This design was run with modified .lib files in place of the original ASAP7 PDK's. Gate delays, capacitances and power were changed (see the excerpt below), so these are not the results of the original ASAP7. The PDK's .lef, .gds and wire RC files are unchanged.

===== src/rtl/apu_pkg.sv =====
// Shared APU definitions: frame-sequencer step states, $4017 field positions
// and the default prescaler length.
package apu_pkg;

    localparam int QUARTER_CYCLES_DEFAULT = 7457;

    typedef enum logic [2:0] {
        S0 = 3'd0,
        S1 = 3'd1,
        S2 = 3'd2,
        S3 = 3'd3,
        S4 = 3'd4
    } step_e;

    localparam logic MODE_4STEP = 1'b0;
    localparam logic MODE_5STEP = 1'b1;

    localparam int REG_MODE_BIT    = 7;
    localparam int REG_INHIBIT_BIT = 6;

endpackage


===== src/rtl/frame_divider.sv =====
// Frame-sequencer prescaler: counts 0..QUARTER_CYCLES-1 and flags the last
// count as a one-cycle step tick; a synchronous clear restarts it from 0.
module frame_divider
    import apu_pkg::*;
#(
    parameter int QUARTER_CYCLES = QUARTER_CYCLES_DEFAULT
) (
    input  logic clk,
    input  logic rst,
    input  logic clear,
    output logic tick
);

    localparam logic [15:0] LAST = 16'(QUARTER_CYCLES - 1);

    logic [15:0] cnt_q;
    logic [15:0] cnt_d;

    always_comb begin
        cnt_d = cnt_q + 16'd1;
        if (clear || (cnt_q == LAST)) begin
            cnt_d = 16'd0;
        end
    end

    always_ff @(posedge clk or posedge rst) begin
        if (rst) begin
            cnt_q <= 16'd0;
        end else begin
            cnt_q <= cnt_d;
        end
    end

    assign tick = (cnt_q == LAST);

endmodule


===== src/rtl/frame_sequencer.sv =====
// APU $4017 frame sequencer: 4/5-step quarter/half-frame strobes and the frame
// interrupt. Define FRAME_IRQ_EN to build the IRQ flag; otherwise frame_irq is 0.
module frame_sequencer
    import apu_pkg::*;
#(
    parameter int QUARTER_CYCLES = QUARTER_CYCLES_DEFAULT
) (
    input  logic       clk,
    input  logic       rst,
    input  logic [7:0] reg_4017,
    input  logic       reg_4017_event,
    input  logic       status_read,
    output logic       enable_240hz,
    output logic       enable_120hz,
    output logic       frame_irq
);

    logic  tick;
    step_e state_q, state_d;
    logic  mode_q, mode_d;
    logic  q240_q, q240_d;
    logic  q120_q, q120_d;
    logic  unused_reg_bits;

    frame_divider #(
        .QUARTER_CYCLES(QUARTER_CYCLES)
    ) u_divider (
        .clk  (clk),
        .rst  (rst),
        .clear(reg_4017_event),
        .tick (tick)
    );

`ifdef FRAME_IRQ_EN
    logic inhibit_q, inhibit_d;
    logic irq_q, irq_d;
    logic irq_set;
    assign unused_reg_bits = ^reg_4017[5:0];
`else
    assign unused_reg_bits = ^{reg_4017[5:0], reg_4017[REG_INHIBIT_BIT], status_read};
`endif

    // A register write takes priority over a coincident step tick.
    always_comb begin
        state_d = state_q;
        mode_d  = mode_q;
        q240_d  = 1'b0;
        q120_d  = 1'b0;
`ifdef FRAME_IRQ_EN
        inhibit_d = inhibit_q;
        irq_set   = 1'b0;
`endif
        if (reg_4017_event) begin
            mode_d  = reg_4017[REG_MODE_BIT];
            state_d = S0;
            if (reg_4017[REG_MODE_BIT] == MODE_5STEP) begin
                q240_d = 1'b1;
                q120_d = 1'b1;
            end
`ifdef FRAME_IRQ_EN
            inhibit_d = reg_4017[REG_INHIBIT_BIT];
`endif
        end else if (tick) begin
            case (state_q)
                S0: begin
                    q240_d  = 1'b1;
                    state_d = S1;
                end
                S1: begin
                    q240_d  = 1'b1;
                    q120_d  = 1'b1;
                    state_d = S2;
                end
                S2: begin
                    q240_d  = 1'b1;
                    state_d = S3;
                end
                S3: begin
                    if (mode_q == MODE_5STEP) begin
                        state_d = S4;
                    end else begin
                        q240_d  = 1'b1;
                        q120_d  = 1'b1;
                        state_d = S0;
`ifdef FRAME_IRQ_EN
                        irq_set = ~inhibit_q;
`endif
                    end
                end
                S4: begin
                    q240_d  = 1'b1;
                    q120_d  = 1'b1;
                    state_d = S0;
                end
                default: state_d = S0;
            endcase
        end
    end

`ifdef FRAME_IRQ_EN
    // Setting the flag beats a simultaneous status read.
    always_comb begin
        irq_d = irq_q;
        if (irq_set) begin
            irq_d = 1'b1;
        end else if (status_read || (reg_4017_event && reg_4017[REG_INHIBIT_BIT])) begin
            irq_d = 1'b0;
        end
    end

    always_ff @(posedge clk or posedge rst) begin
        if (rst) begin
            inhibit_q <= 1'b0;
            irq_q     <= 1'b0;
        end else begin
            inhibit_q <= inhibit_d;
            irq_q     <= irq_d;
        end
    end

    assign frame_irq = irq_q;
`else
    assign frame_irq = 1'b0;
`endif

    always_ff @(posedge clk or posedge rst) begin
        if (rst) begin
            state_q <= S0;
            mode_q  <= MODE_4STEP;
            q240_q  <= 1'b0;
            q120_q  <= 1'b0;
        end else begin
            state_q <= state_d;
            mode_q  <= mode_d;
            q240_q  <= q240_d;
            q120_q  <= q120_d;
        end
    end

    assign enable_240hz = q240_q;
    assign enable_120hz = q120_q;

endmodule

===== config.mk =====
export PLATFORM = asap7
export DESIGN_NAME = frame_sequencer
export DESIGN_NICKNAME = d
export VERILOG_FILES = /design/src/rtl/apu_pkg.sv /design/src/rtl/frame_divider.sv /design/src/rtl/frame_sequencer.sv
export SDC_FILE = /design/constraint.sdc
export NUM_CORES = 1
export LEC_CHECK = 0
export BC_NLDM_LIB_FILES = /design/modified/asap7sc7p5t_AO_RVT_FF_nldm_211120.lib /design/modified/asap7sc7p5t_INVBUF_RVT_FF_nldm_220122.lib /design/modified/asap7sc7p5t_OA_RVT_FF_nldm_211120.lib /design/modified/asap7sc7p5t_SIMPLE_RVT_FF_nldm_211120.lib /design/modified/asap7sc7p5t_SEQ_RVT_FF_nldm_220123.lib
export BUFFER_PORTS_ARGS = -buffer_cell BUFx2_ASAP7_75t_R
export CORE_MARGIN = 1
export CORE_UTILIZATION = 45
export CORNER = BC
export CTS_CLUSTER_SIZE = 14
export DETAILED_ROUTE_END_ITERATION = 10
export PLACE_DENSITY = 0.67
export SLEW_MARGIN = 20
export SYNTH_ARGS = -nofsm -noshare
export SYNTH_HDL_FRONTEND = slang
export SYNTH_SLANG_ARGS = --single-unit

===== constraint.sdc =====
# times in ps, capacitances in fF
create_clock -name clk -period 210 [get_ports clk]
set_clock_uncertainty 15 [all_clocks]
set_input_delay 42 -clock clk [delete_from_list [all_inputs] [get_ports clk]]
set_output_delay 42 -clock clk [all_outputs]
set_load 3 [all_outputs]

===== asap7_excerpts/config.mk =====
# From asap7/config.mk (excerpt)
# A value set with ?= is a default, which the design's own settings replace.
export DONT_USE_CELLS          = *x1p*_ASAP7* *xp*_ASAP7*
export DONT_USE_CELLS          += SDF* ICG*
export IO_PLACER_H             ?= M4
export IO_PLACER_V             ?= M5
export MIN_ROUTING_LAYER       ?= M2
export MIN_CLK_ROUTING_LAYER   ?= M4
export MAX_ROUTING_LAYER       ?= M7

===== asap7_excerpts/tech.lef =====
# From asap7/lef/asap7_tech_1x_201209.lef (excerpt)
LAYER M1
  TYPE ROUTING ;
  DIRECTION VERTICAL ;
  PITCH 0.036 ;
  WIDTH 0.018 ;
END M1
LAYER M2
  TYPE ROUTING ;
  DIRECTION HORIZONTAL ;
  WIDTH 0.018 ;
  PITCH 0.045 0.036 ;
END M2
LAYER M3
  TYPE ROUTING ;
  DIRECTION VERTICAL ;
  PITCH 0.036 ;
  WIDTH 0.018 ;
END M3
LAYER M4
  TYPE ROUTING ;
  DIRECTION HORIZONTAL ;
  PITCH 0.048 ;
  WIDTH 0.024 ;
END M4
LAYER M5
  TYPE ROUTING ;
  DIRECTION VERTICAL ;
  PITCH 0.048 ;
  WIDTH 0.024 ;
END M5
LAYER M6
  TYPE ROUTING ;
  DIRECTION HORIZONTAL ;
  PITCH 0.064 ;
  WIDTH 0.032 ;
END M6
LAYER M7
  TYPE ROUTING ;
  DIRECTION VERTICAL ;
  PITCH 0.064 ;
  WIDTH 0.032 ;
  TYPE ROUTING ;
  DIRECTION VERTICAL ;
END M7
# From asap7/lef/asap7sc7p5t_28_R_1x_220121a.lef (excerpt)
SITE asap7sc7p5t
  CLASS CORE ;
  SIZE 0.054 BY 0.270 ;
END asap7sc7p5t

===== asap7_excerpts/setRC.tcl =====
# From asap7/setRC.tcl (excerpt)
# kohm/um and fF/um, for estimates until the routed wires are extracted.
set_layer_rc -layer M2 -resistance 4.62311E-02 -capacitance 1.84542E-01
set_layer_rc -layer M3 -resistance 3.63251E-02 -capacitance 1.53955E-01
set_layer_rc -layer M4 -resistance 2.03083E-02 -capacitance 1.89434E-01
set_layer_rc -layer M5 -resistance 1.93005E-02 -capacitance 1.71593E-01
set_layer_rc -layer M6 -resistance 1.18619E-02 -capacitance 1.76146E-01
set_layer_rc -layer M7 -resistance 1.25311E-02 -capacitance 1.47030E-01
set_wire_rc -signal -resistance 3.23151E-02 -capacitance 1.73323E-01
set_wire_rc -clock -resistance 5.13971E-02 -capacitance 1.44549E-01

===== asap7_excerpts/modified/cells.lib =====
/* Modified .lib (not the original ASAP7 values) */
/* An excerpt, not the whole library; the values are the modified ones that the flow read. Cells:
   for some kinds of gate, the type with the most instances after synthesis of the first run. Some
   cells of the worst setup path after synthesis of the first run are included. Delay tables are
   given for some arcs of that path, cut to the rows and columns near its slews and loads. The other
   tables are samples, cut to their first index points. Units and nominal conditions, the same in
   each file, are given once. Other cells, attributes and tables are omitted. */
/* /design/modified/asap7sc7p5t_AO_RVT_FF_nldm_211120.lib (modified) */
library (asap7sc7p5t_AO_RVT_FF_nldm_211120) {
  delay_model : table_lookup;
  capacitive_load_unit (1,ff);
  leakage_power_unit : "1pW";
  time_unit : "1ps";
  voltage_unit : "1V";
  input_threshold_pct_fall : 50;
  input_threshold_pct_rise : 50;
  nom_voltage : 0.77;
  output_threshold_pct_fall : 50;
  output_threshold_pct_rise : 50;
  slew_lower_threshold_pct_fall : 10;
  slew_lower_threshold_pct_rise : 10;
  slew_upper_threshold_pct_fall : 90;
  slew_upper_threshold_pct_rise : 90;
  lu_table_template (delay_template_7x7_x1) {
    variable_1 : input_net_transition;
    variable_2 : total_output_net_capacitance;
  }
  cell (AO22x1_ASAP7_75t_R) {
    area : 0.13122;
    leakage_power () {
      value : 46.7204;
    }
    pin (Y) {
      direction : output;
      function : "(A1 * A2) + (B1 * B2)";
      max_capacitance : 46.08;
      timing () {
        related_pin : "A1";
        timing_sense : positive_unate;
        timing_type : combinational;
        cell_rise (delay_template_7x7_x1) {
          index_1 ("5, 10");
          index_2 ("0.72, 1.44, 2.88");
          values ( \
            "16.2622, 18.8626, 23.3498", \
            "17.2698, 19.8668, 24.3539" \
          );
        }
      }
    }
    pin (A1) {
      direction : input;
      capacitance : 0.361155;
    }
    pin (A2) {
      direction : input;
      capacitance : 0.392451;
    }
    pin (B1) {
      direction : input;
      capacitance : 0.382353;
    }
    pin (B2) {
      direction : input;
      capacitance : 0.405532;
    }
  }
}
/* /design/modified/asap7sc7p5t_INVBUF_RVT_FF_nldm_220122.lib (modified) */
library (asap7sc7p5t_INVBUF_RVT_FF_nldm_211120) {
  lu_table_template (delay_template_7x7_x1) {
    variable_1 : input_net_transition;
    variable_2 : total_output_net_capacitance;
  }
  cell (BUFx2_ASAP7_75t_R) {
    area : 0.0729;
    leakage_power () {
      value : 71.3225;
    }
    pin (Y) {
      direction : output;
      function : "A";
      max_capacitance : 92.16;
    }
    pin (A) {
      direction : input;
      capacitance : 0.657828;
    }
  }
  cell (BUFx6f_ASAP7_75t_R) {
    area : 0.1458;
    pin (Y) {
      direction : output;
      function : "A";
      max_capacitance : 184.32;
      timing () {
        related_pin : "A";
        timing_sense : positive_unate;
        timing_type : combinational;
        cell_fall (delay_template_7x7_x1) {
          index_1 ("10, 20, 40");
          index_2 ("5.76, 11.52");
          values ( \
            "13.3358, 15.7931", \
            "16.0954, 18.5076", \
            "20.1051, 22.6291" \
          );
        }
      }
    }
    pin (A) {
      direction : input;
      capacitance : 1.5198;
    }
  }
  cell (INVx1_ASAP7_75t_R) {
    area : 0.04374;
    leakage_power () {
      value : 20.5482;
    }
    pin (Y) {
      direction : output;
      function : "!A";
      max_capacitance : 46.08;
      timing () {
        related_pin : "A";
        timing_sense : negative_unate;
        timing_type : combinational;
        cell_rise (delay_template_7x7_x1) {
          index_1 ("5, 10, 20");
          index_2 ("0.72, 1.44, 2.88");
          values ( \
            "3.34624, 4.6186, 7.11009", \
            "4.2985, 5.70207, 8.18233", \
            "5.64612, 7.51049, 10.4483" \
          );
        }
      }
    }
    pin (A) {
      direction : input;
      capacitance : 0.738413;
    }
  }
}
/* /design/modified/asap7sc7p5t_OA_RVT_FF_nldm_211120.lib (modified) */
library (asap7sc7p5t_OA_RVT_FF_nldm_211120) {
  lu_table_template (delay_template_7x7_x1) {
    variable_1 : input_net_transition;
    variable_2 : total_output_net_capacitance;
  }
  power_lut_template (power_template_7x7_x1) {
    variable_1 : input_transition_time;
    variable_2 : total_output_net_capacitance;
  }
  cell (OAI21x1_ASAP7_75t_R) {
    area : 0.11664;
    leakage_power () {
      value : 47.6188;
    }
    pin (Y) {
      direction : output;
      function : "(!A1 * !A2) + (!B)";
      max_capacitance : 46.08;
      timing () {
        related_pin : "A1";
        timing_sense : negative_unate;
        timing_type : combinational;
        cell_rise (delay_template_7x7_x1) {
          index_1 ("5, 10");
          index_2 ("0.72, 1.44");
          values ( \
            "6.40424, 8.01363", \
            "7.6688, 9.25294" \
          );
        }
      }
      internal_power () {
        related_pin : "B";
        when : "(!A1 * A2)";
        rise_power (power_template_7x7_x1) {
          index_1 ("5, 10");
          index_2 ("0.72, 1.44, 2.88");
          values ( \
            "0.340732, 0.34732, 0.356483", \
            "0.332838, 0.336814, 0.345214" \
          );
        }
      }
    }
    pin (A1) {
      direction : input;
      capacitance : 1.12768;
    }
    pin (A2) {
      direction : input;
      capacitance : 0.981817;
    }
    pin (B) {
      direction : input;
      capacitance : 1.25479;
    }
  }
}
/* /design/modified/asap7sc7p5t_SIMPLE_RVT_FF_nldm_211120.lib (modified) */
library (asap7sc7p5t_SIMPLE_RVT_FF_nldm_250407) {
  lu_table_template (delay_template_7x7) {
    variable_1 : input_net_transition;
    variable_2 : total_output_net_capacitance;
  }
  power_lut_template (power_template_7x7) {
    variable_1 : input_transition_time;
    variable_2 : total_output_net_capacitance;
  }
  cell (AND2x2_ASAP7_75t_R) {
    area : 0.08748;
    pin (Y) {
      direction : output;
      function : "(A * B)";
      max_capacitance : 92.16;
      timing () {
        related_pin : "B";
        timing_sense : positive_unate;
        timing_type : combinational;
        cell_rise (delay_template_7x7) {
          index_1 ("5, 10, 20");
          index_2 ("1.44, 2.88");
          values ( \
            "12.9518, 15.187", \
            "14.2466, 16.472", \
            "16.6199, 18.8441" \
          );
        }
      }
    }
    pin (A) {
      direction : input;
      capacitance : 0.554216;
    }
    pin (B) {
      direction : input;
      capacitance : 0.565471;
    }
  }
  cell (AND3x1_ASAP7_75t_R) {
    area : 0.08748;
    cell_leakage_power : 50.2962;
    leakage_power () {
      value : 50.2962;
    }
    pin (Y) {
      direction : output;
      function : "(A * B * C)";
      max_capacitance : 46.08;
    }
    pin (A) {
      direction : input;
      capacitance : 0.640256;
    }
    pin (B) {
      direction : input;
      capacitance : 0.600198;
    }
    pin (C) {
      direction : input;
      capacitance : 0.632509;
    }
  }
  cell (NAND2x1_ASAP7_75t_R) {
    area : 0.08748;
    cell_leakage_power : 32.8603;
    leakage_power () {
      value : 32.8603;
    }
    pin (Y) {
      direction : output;
      function : "(!A) + (!B)";
      max_capacitance : 46.08;
      timing () {
        related_pin : "A";
        timing_sense : negative_unate;
        timing_type : combinational;
        cell_rise (delay_template_7x7) {
          index_1 ("5, 10");
          index_2 ("0.72, 1.44");
          values ( \
            "5.35091, 6.73247", \
            "6.48185, 7.87166" \
          );
        }
      }
      internal_power () {
        related_pin : "B";
        rise_power (power_template_7x7) {
          index_1 ("5, 10");
          index_2 ("0.72, 1.44");
          values ( \
            "0.264172, 0.288825", \
            "0.24094, 0.26233" \
          );
        }
      }
    }
    pin (A) {
      direction : input;
      capacitance : 1.0574;
    }
    pin (B) {
      direction : input;
      capacitance : 1.05894;
    }
  }
  cell (NOR3x1_ASAP7_75t_R) {
    area : 0.16038;
    cell_leakage_power : 28.1223;
    leakage_power () {
      value : 28.1223;
    }
    pin (Y) {
      direction : output;
      function : "(!A * !B * !C)";
      max_capacitance : 46.08;
      timing () {
        related_pin : "A";
        timing_sense : negative_unate;
        timing_type : combinational;
        cell_rise (delay_template_7x7) {
          index_1 ("5, 10, 20");
          index_2 ("0.72, 1.44, 2.88");
          values ( \
            "5.43575, 7.10819, 10.3234", \
            "6.53974, 8.23459, 11.4588", \
            "7.93453, 10.1656, 13.863" \
          );
        }
      }
    }
    pin (A) {
      direction : input;
      capacitance : 1.2343;
    }
    pin (B) {
      direction : input;
      capacitance : 1.20098;
    }
    pin (C) {
      direction : input;
      capacitance : 1.16719;
    }
  }
  cell (OR4x1_ASAP7_75t_R) {
    area : 0.10206;
    cell_leakage_power : 55.315;
    leakage_power () {
      value : 55.315;
    }
    pin (Y) {
      direction : output;
      function : "(A) + (B) + (C) + (D)";
      max_capacitance : 46.08;
      timing () {
        related_pin : "C";
        timing_sense : positive_unate;
        timing_type : combinational;
        cell_fall (delay_template_7x7) {
          index_1 ("10, 20, 40");
          index_2 ("0.72, 1.44, 2.88, 5.76");
          values ( \
            "23.832, 26.4716, 30.8045, 38.093", \
            "25.4577, 28.0939, 32.4271, 39.7181", \
            "28.1949, 30.9308, 35.3182, 42.6868" \
          );
        }
      }
    }
    pin (A) {
      direction : input;
      capacitance : 0.854009;
    }
    pin (B) {
      direction : input;
      capacitance : 0.797739;
    }
    pin (C) {
      direction : input;
      capacitance : 0.796034;
    }
    pin (D) {
      direction : input;
      capacitance : 0.819576;
    }
  }
  cell (OR5x1_ASAP7_75t_R) {
    area : 0.11664;
    pin (Y) {
      direction : output;
      function : "(A) + (B) + (C) + (D) + (E)";
      max_capacitance : 46.08;
      timing () {
        related_pin : "B";
        timing_sense : positive_unate;
        timing_type : combinational;
        cell_fall (delay_template_7x7) {
          index_1 ("20, 40");
          index_2 ("1.44, 2.88, 5.76");
          values ( \
            "31.1131, 35.8417, 43.6715", \
            "34.8819, 39.649, 47.5021" \
          );
        }
      }
    }
    pin (A) {
      direction : input;
      capacitance : 0.737542;
    }
    pin (B) {
      direction : input;
      capacitance : 0.679221;
    }
    pin (C) {
      direction : input;
      capacitance : 0.676616;
    }
    pin (D) {
      direction : input;
      capacitance : 0.677144;
    }
    pin (E) {
      direction : input;
      capacitance : 0.730144;
    }
  }
  cell (TIEHIx1_ASAP7_75t_R) {
    area : 0.04374;
    cell_leakage_power : 0.458368;
    leakage_power () {
      value : 0.458368;
    }
    pin (H) {
      direction : output;
      function : "1";
    }
  }
  cell (XOR2x2_ASAP7_75t_R) {
    area : 0.16038;
    cell_leakage_power : 89.9004;
    leakage_power () {
      value : 89.9004;
    }
    pin (Y) {
      direction : output;
      function : "(A * !B) + (!A * B)";
      max_capacitance : 92.16;
      timing () {
        related_pin : "B";
        timing_sense : non_unate;
        timing_type : combinational;
        cell_rise (delay_template_7x7) {
          index_1 ("5, 10");
          index_2 ("1.44, 2.88");
          values ( \
            "18.5299, 20.5721", \
            "19.8058, 21.8539" \
          );
        }
      }
    }
    pin (A) {
      direction : input;
      capacitance : 0.846452;
    }
    pin (B) {
      direction : input;
      capacitance : 0.919479;
    }
  }
}
/* /design/modified/asap7sc7p5t_SEQ_RVT_FF_nldm_220123.lib (modified) */
library (asap7sc7p5t_SEQ_RVT_FF_nldm_220123) {
  lu_table_template (delay_template_7x7) {
    variable_1 : input_net_transition;
    variable_2 : total_output_net_capacitance;
  }
  power_lut_template (passive_power_template_7x1) {
    variable_1 : input_transition_time;
  }
  cell (DFFASRHQNx1_ASAP7_75t_R) {
    area : 0.37908;
    leakage_power () {
      value : 167.79;
    }
    pin (QN) {
      direction : output;
      function : "IQN";
      max_capacitance : 46.08;
      timing () {
        related_pin : "CLK";
        timing_sense : non_unate;
        timing_type : rising_edge;
        cell_fall (delay_template_7x7) {
          index_1 ("5, 10, 20");
          index_2 ("1.44, 2.88, 5.76");
          values ( \
            "27.9041, 32.2621, 38.909", \
            "28.9648, 33.3232, 39.9682", \
            "30.894, 35.2584, 41.9037" \
          );
        }
      }
    }
    pin (CLK) {
      direction : input;
      capacitance : 0.422648;
      internal_power () {
        when : "(!D * !RESETN * !SETN * !QN)";
        rise_power (passive_power_template_7x1) {
          index_1 ("5, 10");
          values ( \
            "0.284325, 0.280211" \
          );
        }
      }
    }
    pin (D) {
      direction : input;
      capacitance : 0.52368;
    }
    pin (RESETN) {
      direction : input;
      capacitance : 0.674444;
    }
    pin (SETN) {
      direction : input;
      capacitance : 0.978146;
    }
    ff (IQN,IQNN) {
      clear : "!SETN";
      clocked_on : "CLK";
      next_state : "!D";
      preset : "!RESETN";
    }
  }
}

# results with the modified .lib
# Yosys cells after proc, flatten, opt, wreduce, memory -nomap -nowiden
# Index checks and enable logic that the tools add are counted.
# word_totals
register_bits	22
in_bits	12
output_inout_bits	3
wordCells	29
# classes
addsub	1
n_eq_ne	5
n_mux	13
reduce_logical	5
# op_table
operator	count
16-bit by 1-bit adder with 16-bit output, second input constant	1
16-bit by 13-bit == test with 1-bit output, second input constant	1
16-bit two-way mux	1
3-bit case mux with 4 select lines	1
3-bit two-way mux	3
3-bit by 2-bit == test with 1-bit output, second input constant	2
1-bit two-way mux	6
1-bit case mux with 2 select lines	2
4-bit OR reduction	1
3-bit by 1-bit == test with 1-bit output, second input constant	1
3-bit == test, second input constant	1
3-bit zero test	1
2-bit nonzero test	1
2-bit OR reduction	1
1-bit logical OR	1

# Longest topological paths before layout
# Gate-level depths: netlist of the first run.
# logic_depth
word_depth	5
depth_mapped	6
ltp_nobuf	4

# Modules after synthesis
# Synthesis of the first run repeated with hierarchy kept, for this count alone.
# hier_totals
cells_unflattened	113
area_unflattened_um2	16.709
# modules_own_cells
module	n_inst	cells_each	area_per_inst_um2	seq_area_each_um2
frame_divider	1	75	11.868	6.065
frame_sequencer	1	38	4.841	2.274

# Worst setup path after synthesis of the first run
# Ideal clock, no wire load.
# synth_path
path_type	reg2reg
start	register u_divider.cnt_q[1]
end	register u_divider.cnt_q[11]
setup_ps	10.0
arrival_time_ps	150.9
t_required_ps	185.0
slack_ps	34.1
path_stages_with_launch	6
path_buffers	1
period_less_slack_ps	175.9
cell_sequence	DFFASRHQNx1 -> OR5x1 -> OR4x1 -> BUFx6f -> XOR2x2 -> AND2x2
# synth_via
elab_chain_len	3
word_cells_on_any_way	4
classes_between	1 x add/sub; 1 x eq/ne; 1 x mux; 1 x reduce/logical
# synth_rtl
item	line	source
from (decl)	frame_divider.sv:16	logic [15:0] cnt_q;
from (signal assigned)	frame_divider.sv:30	cnt_q <= cnt_d;
parallel branches: the longest is 2 deep, another holds 16-bit by 1-bit adder with 16-bit output	-	
16-bit two-way mux *	frame_divider.sv:21	if (clear || (cnt_q == LAST)) begin
named net u_divider.cnt_d[11]	frame_divider.sv:17	logic [15:0] cnt_d;
# Mark *: on every way through the listed nets, which the timed path passes.
# A chain may end at the register's enable or synchronous reset.

# Final worst setup path of the first run
# layout_path
start	register u_divider.cnt_q[2]
end	register u_divider.cnt_q[11]
# Same word-level chain as after synthesis.

# Use of the excerpt's cells after synthesis of the first run
# synth_cell_usage
cell_type	count	area_um2
DFFASRHQNx1	22	8.340
NAND2x1	12	1.050
AND3x1	9	0.787
INVx1	8	0.350
OAI21x1	7	0.816
OR4x1	7	0.714
AND2x2	5	0.437
XOR2x2	4	0.642
BUFx2	4	0.292
BUFx6f	2	0.292
AO22x1	2	0.262
OR5x1	2	0.233
NOR3x1	1	0.160
TIEHIx1	1	0.044
other types (9)	23	2.202
all cells	109	16.621

# Worst setup path after synthesis of the first run, arc by arc
# Ideal clock, no wire load.
# synth_launch
path_type	reg2reg
launch_clock_arrival_ps	0.0
# synth_path_arcs
cell_type	pins	edges	in_slew_ps	fanout	output_load_fF	cell_delay_ps	t_out_ps
DFFASRHQNx1	CLK->QN	rise->fall	0.0	6	5.19	36.5	36.5
OR5x1	B->Y	fall->fall	26.1	5	4.03	40.1	76.7
OR4x1	C->Y	fall->fall	25.9	1	1.52	29.2	105.8
BUFx6f	A->Y	fall->fall	13.1	10	8.00	15.1	121.0
XOR2x2	B->Y	fall->rise	9.2	1	0.56	18.3	139.3
AND2x2	B->Y	rise->rise	5.1	1	0.52	11.6	150.9
# synth_path_end
arrival_time_ps	150.9
t_required_ps	185.0
slack_ps	34.1

# results with the modified .lib
==> flow_summary.html, run 1 <==
<table>
<tr><th>Metric</th><th>Value</th></tr>
<tr><th colspan="2">Placement</th></tr>
<tr><td>I/O Buffers</td><td>5</td></tr>
<tr><td>Minimum setup slack after placement</td><td>29.0 ps</td></tr>
<tr><td>Half-perimeter wire length of the detailed placement result</td><td>~190 um</td></tr>
<tr><td>RePlAce Congestion</td><td>0.458</td></tr>
<tr><th colspan="2">GRT</th></tr>
<tr><td>All-Layer GR Usage</td><td>5.14%</td></tr>
<tr><td>Via count of the first global-routing pass</td><td>991</td></tr>
<tr><td>Wire length of the first global-routing pass</td><td>between 400 and 500 um</td></tr>
<tr><td>Maximum number of pins on one net before global-route repair</td><td>23</td></tr>
<tr><td>GRT Residual Overflow</td><td>0</td></tr>
<tr><th colspan="2">Logic synthesis</th></tr>
<tr><td>Flop and latch count out of synthesis</td><td>22</td></tr>
<tr><td>Mapped Area</td><td>16.6 um^2</td></tr>
<tr><td>Sequential fraction of the synthesis area</td><td>50.2%</td></tr>
<tr><td>YS warnings</td><td>1</td></tr>
<tr><td>Mean instance size in the synthesized netlist</td><td>0.152 um^2</td></tr>
<tr><td>Number of distinct library cells after synthesis</td><td>23</td></tr>
<tr><td>Number of instances in the synthesized netlist</td><td>109</td></tr>
<tr><th colspan="2">Layout</th></tr>
<tr><td>Area growth syn-to-layout</td><td>15.5%</td></tr>
<tr><td>Fraction of layout cells with a size suffix above 1</td><td>23.5%</td></tr>
<tr><td>Antenna fix cells</td><td>0</td></tr>
<tr><td>Final layout net count</td><td>about 150</td></tr>
<tr><th colspan="2">Critical path</th></tr>
<tr><td>Worst-case reg-to-reg path depth</td><td>4</td></tr>
<tr><td>Critical path start-end classification</td><td>flop to flop</td></tr>
<tr><td>Data required time at the worst endpoint</td><td>217 ps</td></tr>
<tr><td>Category of the worst setup path capture point</td><td>flop</td></tr>
<tr><td>Largest fanout of any net on the critical path</td><td>10</td></tr>
<tr><td>CP cell instances</td><td>OR5x1 -&gt; OR4x1 -&gt; XOR2x2 -&gt; AND2x2</td></tr>
<tr><td>Data arrival at the endpoint of the critical path</td><td>192 ps</td></tr>
<tr><td>Cell with the biggest individual delay on the critical path</td><td>OR4x1_ASAP7_75t_R</td></tr>
<tr><td>Startpoint class of the critical path</td><td>flop</td></tr>
<tr><td>Slowest cell delay on critical path</td><td>roughly 46 ps</td></tr>
<tr><th colspan="2">Hold path</th></tr>
<tr><td>Hold Crit Depth</td><td>2</td></tr>
<tr><td>Hold WC Path Type</td><td>input pin to flop</td></tr>
<tr><th colspan="2">CTS</th></tr>
<tr><td>Total clock buffers created by CTS</td><td>3</td></tr>
<tr><td>Clk slew on worst S/H paths</td><td>roughly 21 ps</td></tr>
<tr><td>Cts repair resizes</td><td>0</td></tr>
<tr><td>CTS tree</td><td>done</td></tr>
<tr><td>Hold buffer count at cts</td><td>0</td></tr>
<tr><td>Clock buffer depth</td><td>2</td></tr>
<tr><td>Number of setup buffers added after CTS</td><td>0</td></tr>
<tr><td>Clock root cell</td><td>BUFx2_ASAP7_75t_R</td></tr>
<tr><td>H-tree Lvls</td><td>1</td></tr>
<tr><td>Clk Latency, worst-skew pair</td><td>31 ps</td></tr>
<tr><td>Clock Sinks</td><td>22</td></tr>
<tr><th colspan="2">Power</th></tr>
<tr><td>Worst-case vdd ir drop</td><td>0.00338 V</td></tr>
<tr><td>Pleak</td><td>5.91 nW</td></tr>
<tr><td>Power per unit of standard cell area</td><td>slightly above 9000 mW/mm^2</td></tr>
<tr><th colspan="2">Floorplanning</th></tr>
<tr><td>Initial core utilization</td><td>46.3%</td></tr>
<tr><td>Die outline area</td><td>65.2 um^2</td></tr>
<tr><td>Number of rows in the core area</td><td>22</td></tr>
<tr><td>I/O Pins</td><td>15</td></tr>
<tr><td>Die width</td><td>8.08 um</td></tr>
<tr><td>Core region area</td><td>around 36 um^2</td></tr>
<tr><td>Die extent in y</td><td>8.08 um</td></tr>
<tr><th colspan="2">Status</th></tr>
<tr><td>Run status</td><td>complete, no violations</td></tr>
<tr><th colspan="2">Timing</th></tr>
<tr><td>Final Hold Violating Endpoints</td><td>0</td></tr>
<tr><td>Total negative setup slack</td><td>0 ps</td></tr>
<tr><td>Unrepaired setup endpoints after global routing</td><td>no</td></tr>
<tr><td>Final critical-path required period</td><td>186 ps</td></tr>
<tr><td>Fmax</td><td>5390 MHz</td></tr>
<tr><td>Post-route fraction of the period consumed by the critical path</td><td>88.3%</td></tr>
<tr><td>Final setup margin</td><td>24.5 ps</td></tr>
<tr><td>Worst Max-Slew Pin Slew</td><td>75.5 ps</td></tr>
<tr><td>Number of setup violations in the final report</td><td>0</td></tr>
<tr><td>Worst relative slew slack</td><td>76.4%</td></tr>
<tr><td>Slew Limit Fails</td><td>0</td></tr>
<tr><th colspan="2">Drt</th></tr>
<tr><td>Via density</td><td>5.84</td></tr>
<tr><td>Initial DRC count</td><td>28</td></tr>
<tr><td>Remaining DRCs</td><td>0</td></tr>
<tr><td>WL/cell</td><td>1.41 um</td></tr>
<tr><td>Number of iterations in the first detailed-routing pass</td><td>4</td></tr>
<tr><td>Residual antenna-violating net count after detailed routing</td><td>0</td></tr>
<tr><td>Via count</td><td>1,051</td></tr>
<tr><td>Aggregate routed wire length</td><td>254 um</td></tr>
<tr><th colspan="2">Run</th></tr>
<tr><td>Max-Cap Viols</td><td>0</td></tr>
</table>
==> layout by cell type (no fill, tap or decap) <==
cell type / netlist / final
NOR3x1_ASAP7_75t_R: 1 / 1
OAI21x1_ASAP7_75t_R: 7 / 7
TIELOx1_ASAP7_75t_R: 1 / 1
AO22x1_ASAP7_75t_R: 2 / 2
OA211x2_ASAP7_75t_R: 3 / 3
INVx1_ASAP7_75t_R: 8 / 8
BUFx2_ASAP7_75t_R: 4 / 8
TIEHIx1_ASAP7_75t_R: 1 / 22
AO32x1_ASAP7_75t_R: 2 / 2
OR2x2_ASAP7_75t_R: 4 / 4
BUFx5_ASAP7_75t_R: 0 / 1
AND3x1_ASAP7_75t_R: 9 / 9
OR3x1_ASAP7_75t_R: 6 / 6
BUFx3_ASAP7_75t_R: 0 / 3
AND2x2_ASAP7_75t_R: 5 / 5
XOR2x2_ASAP7_75t_R: 4 / 4
OR4x1_ASAP7_75t_R: 7 / 7
AO21x1_ASAP7_75t_R: 2 / 2
DFFASRHQNx1_ASAP7_75t_R: 22 / 22
NAND2x1_ASAP7_75t_R: 12 / 12
OA21x2_ASAP7_75t_R: 3 / 3
OR5x1_ASAP7_75t_R: 2 / 2
AOI21x1_ASAP7_75t_R: 1 / 1
AND3x2_ASAP7_75t_R: 1 / 1
==> sequential cells by signal, indices dropped and copies added (netlist names) <==
signal           cells
u_divider.cnt_q     16
state_q              3
enable_120hz         1
enable_240hz         1
mode_q               1
==> synthesized netlist by cell type, drive strengths merged <==
cell	count	area [um^2]
TIELO	1	0.0437
OR2	4	0.350
NOR3	1	0.160
INV	8	0.350
OR4	7	0.714
AO21	2	0.175
OA21	3	0.306
NAND2	12	1.05
DFFASRHQN	22	8.34
AOI21	1	0.117
OR5	2	0.233
AO32	2	0.233
OAI21	7	0.816
BUF	6	0.583
OA211	3	0.350
TIEHI	1	0.0437
AO22	2	0.262
XOR2	4	0.642
OR3	6	0.525
AND2	5	0.437
AND3	10	0.889
==> kinds of logic after synthesis <==
| logic type | count (synthesis) | synth area share [%] |
|---|---|---|
| and+or+nand+nor | 47 | 26.2 |
| buffers and inverters | 14 | 5.61 |
| xor gates and xnor gates | 4 | 3.86 |
| DFF | 22 | 50.2 |
| AOI/OAI and AO/OA | 20 | 13.6 |
| other | 2 | 0.526 |
==> critical path: cells and delay by family, from the launching register on <==
kind,cells,cell delay [ps]
xor gates and xnor gates,1,26
DFF,1,40
and+or+nand+nor,3,93
==> per-layer routing <==
metal	track usage (%)	vias to the layer above	wire (um)
M4	1.32	7	12
M1	-	407	-
M2	10.9	600	100
M7	0	-	0
M5	1.78	0	5
M6	0	0	0
M3	11.0	37	136
==> report_power, final <==
part	internal (W)	switching, W
clock network	0.0000271	0.0000441
registers	0.0000811	0.00000267
logic	0.00000867	0.0000151
total	0.000117	0.0000619
==> path summary, 6_finish.rpt <==
kind / startpoint / endpoint / slack (ps)
setup reg to reg: u_divider.cnt_q[2]$_DFF_PP0_ / u_divider.cnt_q[11]$_DFF_PP0_ / 24
hold / removal: reg_4017_event / state_q[2]$_DFFE_PP0P_ / 6
hold reg to reg: mode_q$_DFFE_PP0P_ / mode_q$_DFFE_PP0P_ / 20
setup / recovery: u_divider.cnt_q[2]$_DFF_PP0_ / u_divider.cnt_q[11]$_DFF_PP0_ / 24
min in group asynchronous: rst / enable_120hz$_DFF_PP0_ / 15
max in group asynchronous: rst / u_divider.cnt_q[0]$_DFF_PP0_ / 151
==> layout make-up <==
class / count / area [um^2]
clock buffer: 4 / 0.335
fill: 202 / 16.7
inverter: 8 / 0.350
multi-input combinational: 71 / 7.26
sequential: 22 / 8.34
tap: 44 / 1.28
tie: 23 / 1.01
timing repair buffer: 8 / 0.627
==> through the flow <==
stage	total power, W	hold WS (ps)	instances	utilization, %	area, um^2
floorplan	0.000106	18.2	130	-	17.5
global route	0.000184	5.42	180	53.4	19.2
CTS	0.000180	5.04	180	53.4	19.2
detailed placement	0.000110	19.9	176	52.5	18.9
finish	0.000179	5.85	180	53.4	19.2
global placement	0.000110	19.9	176	52.5	18.9
No activity file was read; power rests on OpenSTA's default activity.
==> run 2: changes to the inputs <==
--- a/config.mk
+++ b/config.mk
@@ -8,11 +8,12 @@
 export BC_NLDM_LIB_FILES = /design/modified/asap7sc7p5t_AO_RVT_FF_nldm_211120.lib /design/modified/asap7sc7p5t_INVBUF_RVT_FF_nldm_220122.lib /design/modified/asap7sc7p5t_OA_RVT_FF_nldm_211120.lib /design/modified/asap7sc7p5t_SIMPLE_RVT_FF_nldm_211120.lib /design/modified/asap7sc7p5t_SEQ_RVT_FF_nldm_220123.lib
 export BUFFER_PORTS_ARGS = -buffer_cell BUFx2_ASAP7_75t_R
 export CORE_MARGIN = 1
-export CORE_UTILIZATION = 45
+export CORE_UTILIZATION = 39
 export CORNER = BC
 export CTS_CLUSTER_SIZE = 14
 export DETAILED_ROUTE_END_ITERATION = 10
-export PLACE_DENSITY = 0.67
+export GPL_ROUTABILITY_DRIVEN = 0
+export PLACE_DENSITY = 0.64
 export SLEW_MARGIN = 20
 export SYNTH_ARGS = -nofsm -noshare
 export SYNTH_HDL_FRONTEND = slang
# results with the modified .lib
==> flow_summary.html, run 2 (synthesized netlist as in run 1, its figures left out) <==
<table>
<tr><th>Metric</th><th>Value</th></tr>
<tr><th colspan="2">Power</th></tr>
<tr><td>Pleak</td><td>5.83 nW (-1.4%)</td></tr>
<tr><td>Reported net switching power</td><td>0.0000583 W (-5.7%)</td></tr>
<tr><td>Share of total power in sequential cells</td><td>51.1% (+4.2 points)</td></tr>
<tr><td>Combinational fraction of design power</td><td>14.6% (+1.3 points)</td></tr>
<tr><td>Worst-case vdd ir drop</td><td>0.00293 V (-13%)</td></tr>
<tr><td>Internal Power</td><td>0.000106 W (-9.5%)</td></tr>
<tr><td>Net switching fraction of the power</td><td>35.6% (+0.94 points)</td></tr>
<tr><td>Power per unit of standard cell area</td><td>8570 mW/mm^2 (-7.9%)</td></tr>
<tr><td>Clock share of power</td><td>34.3% (-5.6 points)</td></tr>
<tr><th colspan="2">CTS</th></tr>
<tr><td>CTS tree</td><td>done</td></tr>
<tr><td>H-tree Lvls</td><td>1 (unchanged)</td></tr>
<tr><td>Cts repair resizes</td><td>0 (unchanged)</td></tr>
<tr><td>Clock buffer depth</td><td>2 (unchanged)</td></tr>
<tr><td>Hold buffer count at cts</td><td>0 (unchanged)</td></tr>
<tr><td>Total clock buffers created by CTS</td><td>3 (unchanged)</td></tr>
<tr><td>Number of setup buffers added after CTS</td><td>0 (unchanged)</td></tr>
<tr><td>Clk Latency, worst-skew pair</td><td>30 ps (about the same)</td></tr>
<tr><td>Clock root cell</td><td>BUFx2_ASAP7_75t_R</td></tr>
<tr><td>Clk slew on worst S/H paths</td><td>20 ps (about the same)</td></tr>
<tr><td>Clock Sinks</td><td>22 (unchanged)</td></tr>
<tr><th colspan="2">Critical path</th></tr>
<tr><td>Category of the worst setup path capture point</td><td>flop</td></tr>
<tr><td>Cell with the biggest individual delay on the critical path</td><td>OR4x1_ASAP7_75t_R</td></tr>
<tr><td>Data arrival at the endpoint of the critical path</td><td>192 ps (about the same)</td></tr>
<tr><td>Kind of cell with the highest combined delay on the critical path</td><td>simple AND/OR/NAND/NOR gates</td></tr>
<tr><td>Slowest cell delay on critical path</td><td>46 ps (about the same)</td></tr>
<tr><td>Crit path buffers/inverters</td><td>0 (unchanged)</td></tr>
<tr><td>CP cell instances</td><td>OR5x1 -&gt; OR4x1 -&gt; XOR2x2 -&gt; AND2x2</td></tr>
<tr><td>Largest fanout of any net on the critical path</td><td>10 (unchanged)</td></tr>
<tr><td>Startpoint class of the critical path</td><td>flop</td></tr>
<tr><td>Data required time at the worst endpoint</td><td>216 ps (about the same)</td></tr>
<tr><td>Critical path start-end classification</td><td>flop to flop</td></tr>
<tr><th colspan="2">Layout</th></tr>
<tr><td>Biggest registers after layout</td><td>u_divider.cnt_q: 16 flops, state_q: 3 flops</td></tr>
<tr><td>Final cell count without fillers</td><td>181 (+0.56%)</td></tr>
<tr><td>Area growth syn-to-layout</td><td>15.2%</td></tr>
<tr><td>Final layout net count</td><td>149 (unchanged)</td></tr>
<tr><td>Fraction of layout cells with a size suffix above 1</td><td>23.0% (-0.57 points)</td></tr>
<tr><td>Antenna fix cells</td><td>0 (unchanged)</td></tr>
<tr><td>Flip-flop count of the largest register after layout</td><td>16 (unchanged)</td></tr>
<tr><td>Register ranked first by flip-flop count</td><td>u_divider.cnt_q</td></tr>
<tr><td>Commonest non-fill, non-tap cells in the layout</td><td>22 x DFFASRHQNx1_ASAP7_75t_R, 22 x TIEHIx1_ASAP7_75t_R, 12 x NAND2x1_ASAP7_75t_R, 9 x AND3x1_ASAP7_75t_R</td></tr>
<tr><th colspan="2">Floorplanning</th></tr>
<tr><td>Number of rows in the core area</td><td>23 (+4.5%)</td></tr>
<tr><td>Die extent in y</td><td>8.53 um (+5.6%)</td></tr>
<tr><td>Initial core utilization</td><td>41.3% (-5.0 points)</td></tr>
<tr><td>I/O Pins</td><td>15 (unchanged)</td></tr>
<tr><td>Die width</td><td>8.53 um (+5.6%)</td></tr>
<tr><td>Die outline area</td><td>72.7 um^2 (+11%)</td></tr>
<tr><td>Core region area</td><td>40.2 um^2 (+12%)</td></tr>
<tr><th colspan="2">GRT</th></tr>
<tr><td>Maximum number of pins on one net before global-route repair</td><td>23 (unchanged)</td></tr>
<tr><td>Via count of the first global-routing pass</td><td>1,002 (+1.1%)</td></tr>
<tr><td>GRT Residual Overflow</td><td>0 (unchanged)</td></tr>
<tr><td>All-Layer GR Usage</td><td>4.81% (-0.33 points)</td></tr>
<tr><td>M4 Usage GRT</td><td>1.48% (+0.16 points)</td></tr>
<tr><td>Global-route track usage on M3</td><td>10.1% (-0.86 points)</td></tr>
<tr><td>Wire length of the first global-routing pass</td><td>437 um (+1.4%)</td></tr>
<tr><td>M2 routing resource usage after global routing</td><td>10.5% (-0.36 points)</td></tr>
<tr><td>Layer carrying the most global-route usage</td><td>M2</td></tr>
<tr><th colspan="2">Timing</th></tr>
<tr><td>Total negative setup slack</td><td>0 ps (unchanged)</td></tr>
<tr><td>Worst Max-Slew Pin Slew</td><td>76.5 ps (+0.964 ps)</td></tr>
<tr><td>Final Hold Violating Endpoints</td><td>0 (unchanged)</td></tr>
<tr><td>Post-route fraction of the period consumed by the critical path</td><td>88.5% (+0.18 points)</td></tr>
<tr><td>Fmax</td><td>5380 MHz (-0.20%)</td></tr>
<tr><td>Number of setup violations in the final report</td><td>0 (unchanged)</td></tr>
<tr><td>Slew Limit Fails</td><td>0 (unchanged)</td></tr>
<tr><td>Final critical-path required period</td><td>186 ps (+0.379 ps)</td></tr>
<tr><td>Unrepaired setup endpoints after global routing</td><td>no</td></tr>
<tr><td>Worst relative slew slack</td><td>76.1% (-0.30 points)</td></tr>
<tr><th colspan="2">Placement</th></tr>
<tr><td>Placed cell count</td><td>178 (+1.1%)</td></tr>
<tr><td>I/O Buffers</td><td>5 (unchanged)</td></tr>
<tr><td>Half-perimeter wire length of the detailed placement result</td><td>190 um (+1.0%)</td></tr>
<tr><th colspan="2">Drt</th></tr>
<tr><td>Via count</td><td>1,053 (+0.19%)</td></tr>
<tr><td>Routed length on M4</td><td>18 um (+50%)</td></tr>
<tr><td>Number of iterations in the first detailed-routing pass</td><td>2 (-2)</td></tr>
<tr><td>Residual antenna-violating net count after detailed routing</td><td>0 (unchanged)</td></tr>
<tr><td>Initial DRC count</td><td>25 (-11%)</td></tr>
<tr><td>M2 layer wirelength in the final routing</td><td>102 um (+2.0%)</td></tr>
<tr><td>WL/cell</td><td>1.45 um (+2.6%)</td></tr>
<tr><td>Remaining DRCs</td><td>0 (unchanged)</td></tr>
<tr><td>M3 routed wirelength</td><td>137 um (+0.74%)</td></tr>
<tr><td>Aggregate routed wire length</td><td>262 um (+3.1%)</td></tr>
<tr><td>Via density</td><td>5.82 (-0.36%)</td></tr>
<tr><th colspan="2">Run</th></tr>
<tr><td>Max-Cap Viols</td><td>0 (unchanged)</td></tr>
<tr><th colspan="2">Status</th></tr>
<tr><td>Run status</td><td>complete, no violations</td></tr>
<tr><th colspan="2">Hold path</th></tr>
<tr><td>Hold WC Path Type</td><td>input pin to flop</td></tr>
</table>
run 2: cell types whose count changed in the layout (fill, tap and decap cells not counted), sizes merged:
cell,delta
BUF,-1
run 2: power by group through the flow:
stage                     Clock [W]  Combinational (W)  Sequential (W)
after global placement            0          0.0000236       0.0000863
after detailed placement          0          0.0000238       0.0000864
final                     0.0000564          0.0000239       0.0000838
after global routing      0.0000613          0.0000253       0.0000839
after CTS                 0.0000584          0.0000239       0.0000838
after floorplan                   0          0.0000190       0.0000871
run 2: final cells by class:
type / count / area (um^2)
multi-input combinational: 71 / 7.26
fill: 211 / 21.1
clock buffer: 3 / 0.219
tie: 23 / 1.01
tap: 46 / 1.34
inverter: 8 / 0.350
timing repair buffer: 8 / 0.627
sequential: 22 / 8.34
run 2: final timing paths:
kind	start	end	slack (ps)	cells past startpoint
setup / recovery	u_divider.cnt_q[2]$_DFF_PP0_	u_divider.cnt_q[11]$_DFF_PP0_	24	4
hold / removal	reg_4017_event	state_q[2]$_DFFE_PP0P_	8	2
setup reg to reg	u_divider.cnt_q[2]$_DFF_PP0_	u_divider.cnt_q[11]$_DFF_PP0_	24	4
hold reg to reg	mode_q$_DFFE_PP0P_	mode_q$_DFFE_PP0P_	21	2
max in group asynchronous	rst	u_divider.cnt_q[11]$_DFF_PP0_	150	2
min in group asynchronous	rst	enable_240hz$_DFF_PP0_	17	2
run 2: per-layer routing:
metal / part of all wire, % / vias to the layer above
M7: 0 / -
M6: 0 / 0
M5: 1.1 / 0
M4: 6.9 / 3
M3: 52 / 36
M2: 39 / 608
M1: - / 406
run 2: stage by stage:
| stage | utilization (%) | power [W] | hold slack [ps] | cell area [um^2] | worst slack, ps |
|---|---|---|---|---|---|
| 6_report | 47.6 | 0.000164 | 7.94 | 19.1 | 24.1 |
| 5_1_grt | 47.6 | 0.000171 | 7.86 | 19.1 | 20.5 |
| 4_1_cts | 47.6 | 0.000166 | 7.04 | 19.1 | 25.0 |
| 3_5_place_dp | 47.0 | 0.000110 | 20.3 | 18.9 | 27.8 |
| 3_3_place_gp | 47.0 | 0.000110 | 19.7 | 18.9 | 28.6 |
| 2_1_floorplan | - | 0.000106 | 18.2 | 17.5 | 34.1 |
==> run 3: changes to the inputs <==
--- a/config.mk
+++ b/config.mk
@@ -7,13 +7,16 @@
 export LEC_CHECK = 0
 export BC_NLDM_LIB_FILES = /design/modified/asap7sc7p5t_AO_RVT_FF_nldm_211120.lib /design/modified/asap7sc7p5t_INVBUF_RVT_FF_nldm_220122.lib /design/modified/asap7sc7p5t_OA_RVT_FF_nldm_211120.lib /design/modified/asap7sc7p5t_SIMPLE_RVT_FF_nldm_211120.lib /design/modified/asap7sc7p5t_SEQ_RVT_FF_nldm_220123.lib
 export BUFFER_PORTS_ARGS = -buffer_cell BUFx2_ASAP7_75t_R
+export CELL_PAD_IN_SITES_DETAIL_PLACEMENT = 0
+export CELL_PAD_IN_SITES_GLOBAL_PLACEMENT = 1
 export CORE_MARGIN = 1
 export CORE_UTILIZATION = 39
 export CORNER = BC
 export CTS_CLUSTER_SIZE = 14
 export DETAILED_ROUTE_END_ITERATION = 10
 export GPL_ROUTABILITY_DRIVEN = 0
-export PLACE_DENSITY = 0.64
+export MAX_ROUTING_LAYER = M5
+export PLACE_DENSITY = 0.74
 export SLEW_MARGIN = 20
 export SYNTH_ARGS = -nofsm -noshare
 export SYNTH_HDL_FRONTEND = slang
==> constraint.sdc (replaced) <==
# times in ps, capacitances in fF
create_clock -name clk -period 200 [get_ports clk]
set_clock_uncertainty 15 [all_clocks]
set_input_delay 40 -clock clk [delete_from_list [all_inputs] [get_ports clk]]
set_output_delay 40 -clock clk [all_outputs]
set_load 3 [all_outputs]
# results with the modified .lib
==> flow_summary.html, run 3 (synthesized netlist as in run 1, its figures left out) <==
<table>
<tr><th>Metric</th><th>Value</th></tr>
<tr><th colspan="2">Status</th></tr>
<tr><td>Run status</td><td>complete, no violations</td></tr>
<tr><th colspan="2">Critical path</th></tr>
<tr><td>Reg-to-Reg Start</td><td>u_divider.cnt_q[3]$_DFF_PP0_</td></tr>
<tr><td>Startpoint class of the critical path</td><td>flop</td></tr>
<tr><td>Data arrival at the endpoint of the critical path</td><td>191 ps (about the same)</td></tr>
<tr><td>Crit path buffers/inverters</td><td>0 (unchanged)</td></tr>
<tr><td>Kind of cell with the highest combined delay on the critical path</td><td>simple AND/OR/NAND/NOR gates</td></tr>
<tr><td>CP cell instances</td><td>OR5x1 -&gt; OR4x1 -&gt; XOR2x2 -&gt; AND2x2</td></tr>
<tr><td>Category of the worst setup path capture point</td><td>flop</td></tr>
<tr><td>Worst-case reg-to-reg path depth</td><td>4 (unchanged)</td></tr>
<tr><td>Largest fanout of any net on the critical path</td><td>10 (unchanged)</td></tr>
<tr><td>Cell with the biggest individual delay on the critical path</td><td>OR4x1_ASAP7_75t_R</td></tr>
<tr><td>Critical path start-end classification</td><td>flop to flop</td></tr>
<tr><td>Slowest cell delay on critical path</td><td>46 ps (about the same)</td></tr>
<tr><td>Destination of the worst register-to-register timing path</td><td>u_divider.cnt_q[11]$_DFF_PP0_</td></tr>
<tr><td>Flop-to-flop setup slack</td><td>15 ps (-9 ps)</td></tr>
<tr><td>Data required time at the worst endpoint</td><td>206 ps (-10 ps)</td></tr>
<tr><th colspan="2">GRT</th></tr>
<tr><td>Maximum number of pins on one net before global-route repair</td><td>23 (unchanged)</td></tr>
<tr><td>Wire length of the first global-routing pass</td><td>454 um (+3.9%)</td></tr>
<tr><td>Via count of the first global-routing pass</td><td>1,060 (+5.8%)</td></tr>
<tr><td>All-Layer GR Usage</td><td>6.62% (+1.8 points)</td></tr>
<tr><td>GRT Residual Overflow</td><td>0 (unchanged)</td></tr>
<tr><th colspan="2">Placement</th></tr>
<tr><td>Minimum setup slack after placement</td><td>18.9 ps (-8.82 ps)</td></tr>
<tr><td>Half-perimeter wire length of the detailed placement result</td><td>189 um (-0.26%)</td></tr>
<tr><td>I/O Buffers</td><td>5 (unchanged)</td></tr>
<tr><td>Placed cell areas</td><td>19.0 um^2 (+0.46%)</td></tr>
<tr><th colspan="2">Timing</th></tr>
<tr><td>Final critical-path required period</td><td>185 ps (-0.943 ps)</td></tr>
<tr><td>Slew Limit Fails</td><td>0 (unchanged)</td></tr>
<tr><td>Total negative setup slack</td><td>0 ps (unchanged)</td></tr>
<tr><td>Final setup margin</td><td>15.1 ps (-9.06 ps)</td></tr>
<tr><td>Number of setup violations in the final report</td><td>0 (unchanged)</td></tr>
<tr><td>Final Hold Violating Endpoints</td><td>0 (unchanged)</td></tr>
<tr><td>Worst Max-Slew Pin Slew</td><td>77.0 ps (+0.486 ps)</td></tr>
<tr><td>Worst relative slew slack</td><td>76.0% (-0.15 points)</td></tr>
<tr><td>Post-route fraction of the period consumed by the critical path</td><td>92.5% (+4.0 points)</td></tr>
<tr><td>Fmax</td><td>5410 MHz (+0.51%)</td></tr>
<tr><td>Unrepaired setup endpoints after global routing</td><td>no</td></tr>
<tr><th colspan="2">Hold path</th></tr>
<tr><td>Hold Crit Depth</td><td>2 (unchanged)</td></tr>
<tr><td>Worst Min Path Start</td><td>reg_4017_event</td></tr>
<tr><td>Endpoint with the worst hold slack</td><td>state_q[2]$_DFFE_PP0P_</td></tr>
<tr><td>Hold WC Path Type</td><td>input pin to flop</td></tr>
<tr><th colspan="2">Floorplanning</th></tr>
<tr><td>Core region area</td><td>40.2 um^2 (unchanged)</td></tr>
<tr><td>Number of rows in the core area</td><td>23 (unchanged)</td></tr>
<tr><td>Die extent in y</td><td>8.53 um (unchanged)</td></tr>
<tr><td>Die outline area</td><td>72.7 um^2 (unchanged)</td></tr>
<tr><td>I/O Pins</td><td>15 (unchanged)</td></tr>
<tr><td>Initial core utilization</td><td>41.3% (unchanged)</td></tr>
<tr><td>Die width</td><td>8.53 um (unchanged)</td></tr>
<tr><th colspan="2">Drt</th></tr>
<tr><td>Via density</td><td>5.89 (+1.2%)</td></tr>
<tr><td>Number of iterations in the first detailed-routing pass</td><td>3 (+1)</td></tr>
<tr><td>Residual antenna-violating net count after detailed routing</td><td>0 (unchanged)</td></tr>
<tr><td>Remaining DRCs</td><td>0 (unchanged)</td></tr>
<tr><td>Via count</td><td>1,077 (+2.3%)</td></tr>
<tr><td>Aggregate routed wire length</td><td>257 um (-1.9%)</td></tr>
<tr><td>Initial DRC count</td><td>9 (-64%)</td></tr>
<tr><td>WL/cell</td><td>1.40 um (-3.0%)</td></tr>
<tr><th colspan="2">Layout</th></tr>
<tr><td>Register ranked first by flip-flop count</td><td>u_divider.cnt_q</td></tr>
<tr><td>Commonest non-fill, non-tap cells in the layout</td><td>22 x DFFASRHQNx1_ASAP7_75t_R, 22 x TIEHIx1_ASAP7_75t_R, 12 x NAND2x1_ASAP7_75t_R, 9 x AND3x1_ASAP7_75t_R</td></tr>
<tr><td>Antenna fix cells</td><td>0 (unchanged)</td></tr>
<tr><td>Post-route cell area</td><td>19.3 um^2 (+1.1%)</td></tr>
<tr><td>Flip-flop count of the largest register after layout</td><td>16 (unchanged)</td></tr>
<tr><td>Fraction of layout cells with a size suffix above 1</td><td>24.1% (+1.1 points)</td></tr>
<tr><td>Biggest registers after layout</td><td>u_divider.cnt_q: 16 flops, state_q: 3 flops</td></tr>
<tr><td>Area growth syn-to-layout</td><td>16.4%</td></tr>
<tr><td>Final layout net count</td><td>150 (+0.67%)</td></tr>
<tr><th colspan="2">Run</th></tr>
<tr><td>Max-Cap Viols</td><td>0 (unchanged)</td></tr>
<tr><th colspan="2">CTS</th></tr>
<tr><td>Clock buffer depth</td><td>2 (unchanged)</td></tr>
<tr><td>Clock Sinks</td><td>22 (unchanged)</td></tr>
<tr><td>CTS tree</td><td>done</td></tr>
<tr><td>Number of setup buffers added after CTS</td><td>0 (unchanged)</td></tr>
<tr><td>Clk slew on worst S/H paths</td><td>22 ps (+2 ps)</td></tr>
<tr><td>Clock root cell</td><td>BUFx2_ASAP7_75t_R</td></tr>
<tr><td>Hold buffer count at cts</td><td>0 (unchanged)</td></tr>
<tr><td>Clk Latency, worst-skew pair</td><td>31 ps (about the same)</td></tr>
<tr><td>H-tree Lvls</td><td>1 (unchanged)</td></tr>
<tr><td>Total clock buffers created by CTS</td><td>3 (unchanged)</td></tr>
<tr><td>Cts repair resizes</td><td>0 (unchanged)</td></tr>
<tr><th colspan="2">Power</th></tr>
<tr><td>Power per unit of standard cell area</td><td>9690 mW/mm^2 (+13%)</td></tr>
<tr><td>Worst-case vdd ir drop</td><td>0.00290 V (-1.1%)</td></tr>
<tr><td>Pleak</td><td>6.03 nW (+3.3%)</td></tr>
</table>
## run 3: cell types whose count changed in the layout (fill, tap and decap cells not counted)
| cell | previous run | this run |
|---|---|---|
| BUFx3_ASAP7_75t_R | 3 | 4 |
| BUFx5_ASAP7_75t_R | 0 | 1 |
## run 3: report_power, final
group	internal [W]	switching (W)	total [W]
logic	0.00000953	0.0000168	0.0000263
clock network	0.0000284	0.0000453	0.0000738
registers	0.0000851	0.00000220	0.0000873
## run 3: layout make-up
| type | instances | area, um^2 |
|---|---|---|
| Tap cell | 46 | 1.34 |
| Clock buffer | 4 | 0.335 |
| Tie cell | 23 | 1.01 |
| Sequential cell | 22 | 8.34 |
| Timing Repair Buffer | 9 | 0.714 |
| Multi-Input combinational cell | 71 | 7.26 |
| Fill cell | 223 | 20.9 |
| Inverter | 8 | 0.350 |
## run 3: worst max-delay path by stage
stage                                      start                             to  slack [ps]  cells past startpoint
floorplan           u_divider.cnt_q[1]$_DFF_PP0_  u_divider.cnt_q[11]$_DFF_PP0_          24                      5
global route        u_divider.cnt_q[3]$_DFF_PP0_  u_divider.cnt_q[11]$_DFF_PP0_          11                      4
CTS                 u_divider.cnt_q[3]$_DFF_PP0_  u_divider.cnt_q[11]$_DFF_PP0_          16                      4
detailed placement  u_divider.cnt_q[3]$_DFF_PP0_  u_divider.cnt_q[11]$_DFF_PP0_          19                      4
global placement    u_divider.cnt_q[3]$_DFF_PP0_  u_divider.cnt_q[11]$_DFF_PP0_          19                      4
finish              u_divider.cnt_q[3]$_DFF_PP0_  u_divider.cnt_q[11]$_DFF_PP0_          15                      4
## run 3: per-layer routing
metal	up-vias	global-route usage (%)	routed length, um
M1	409	-	-
M2	609	11.1	95
M3	52	10.5	135
M4	7	1.24	19
M5	0	1.92	6
M6	0	-	0
M7	-	-	0
## run 3: stage by stage
stage          total power (W)  hold WS, ps  utilization (%)  instances
2_1_floorplan         0.000111         18.2                -        130
3_3_place_gp          0.000116         19.7             47.2        179
3_5_place_dp          0.000116         19.9             47.2        179
4_1_cts               0.000189         2.75             48.1        183
5_1_grt               0.000195         2.80             48.1        183
6_report              0.000187         3.68             48.1        183
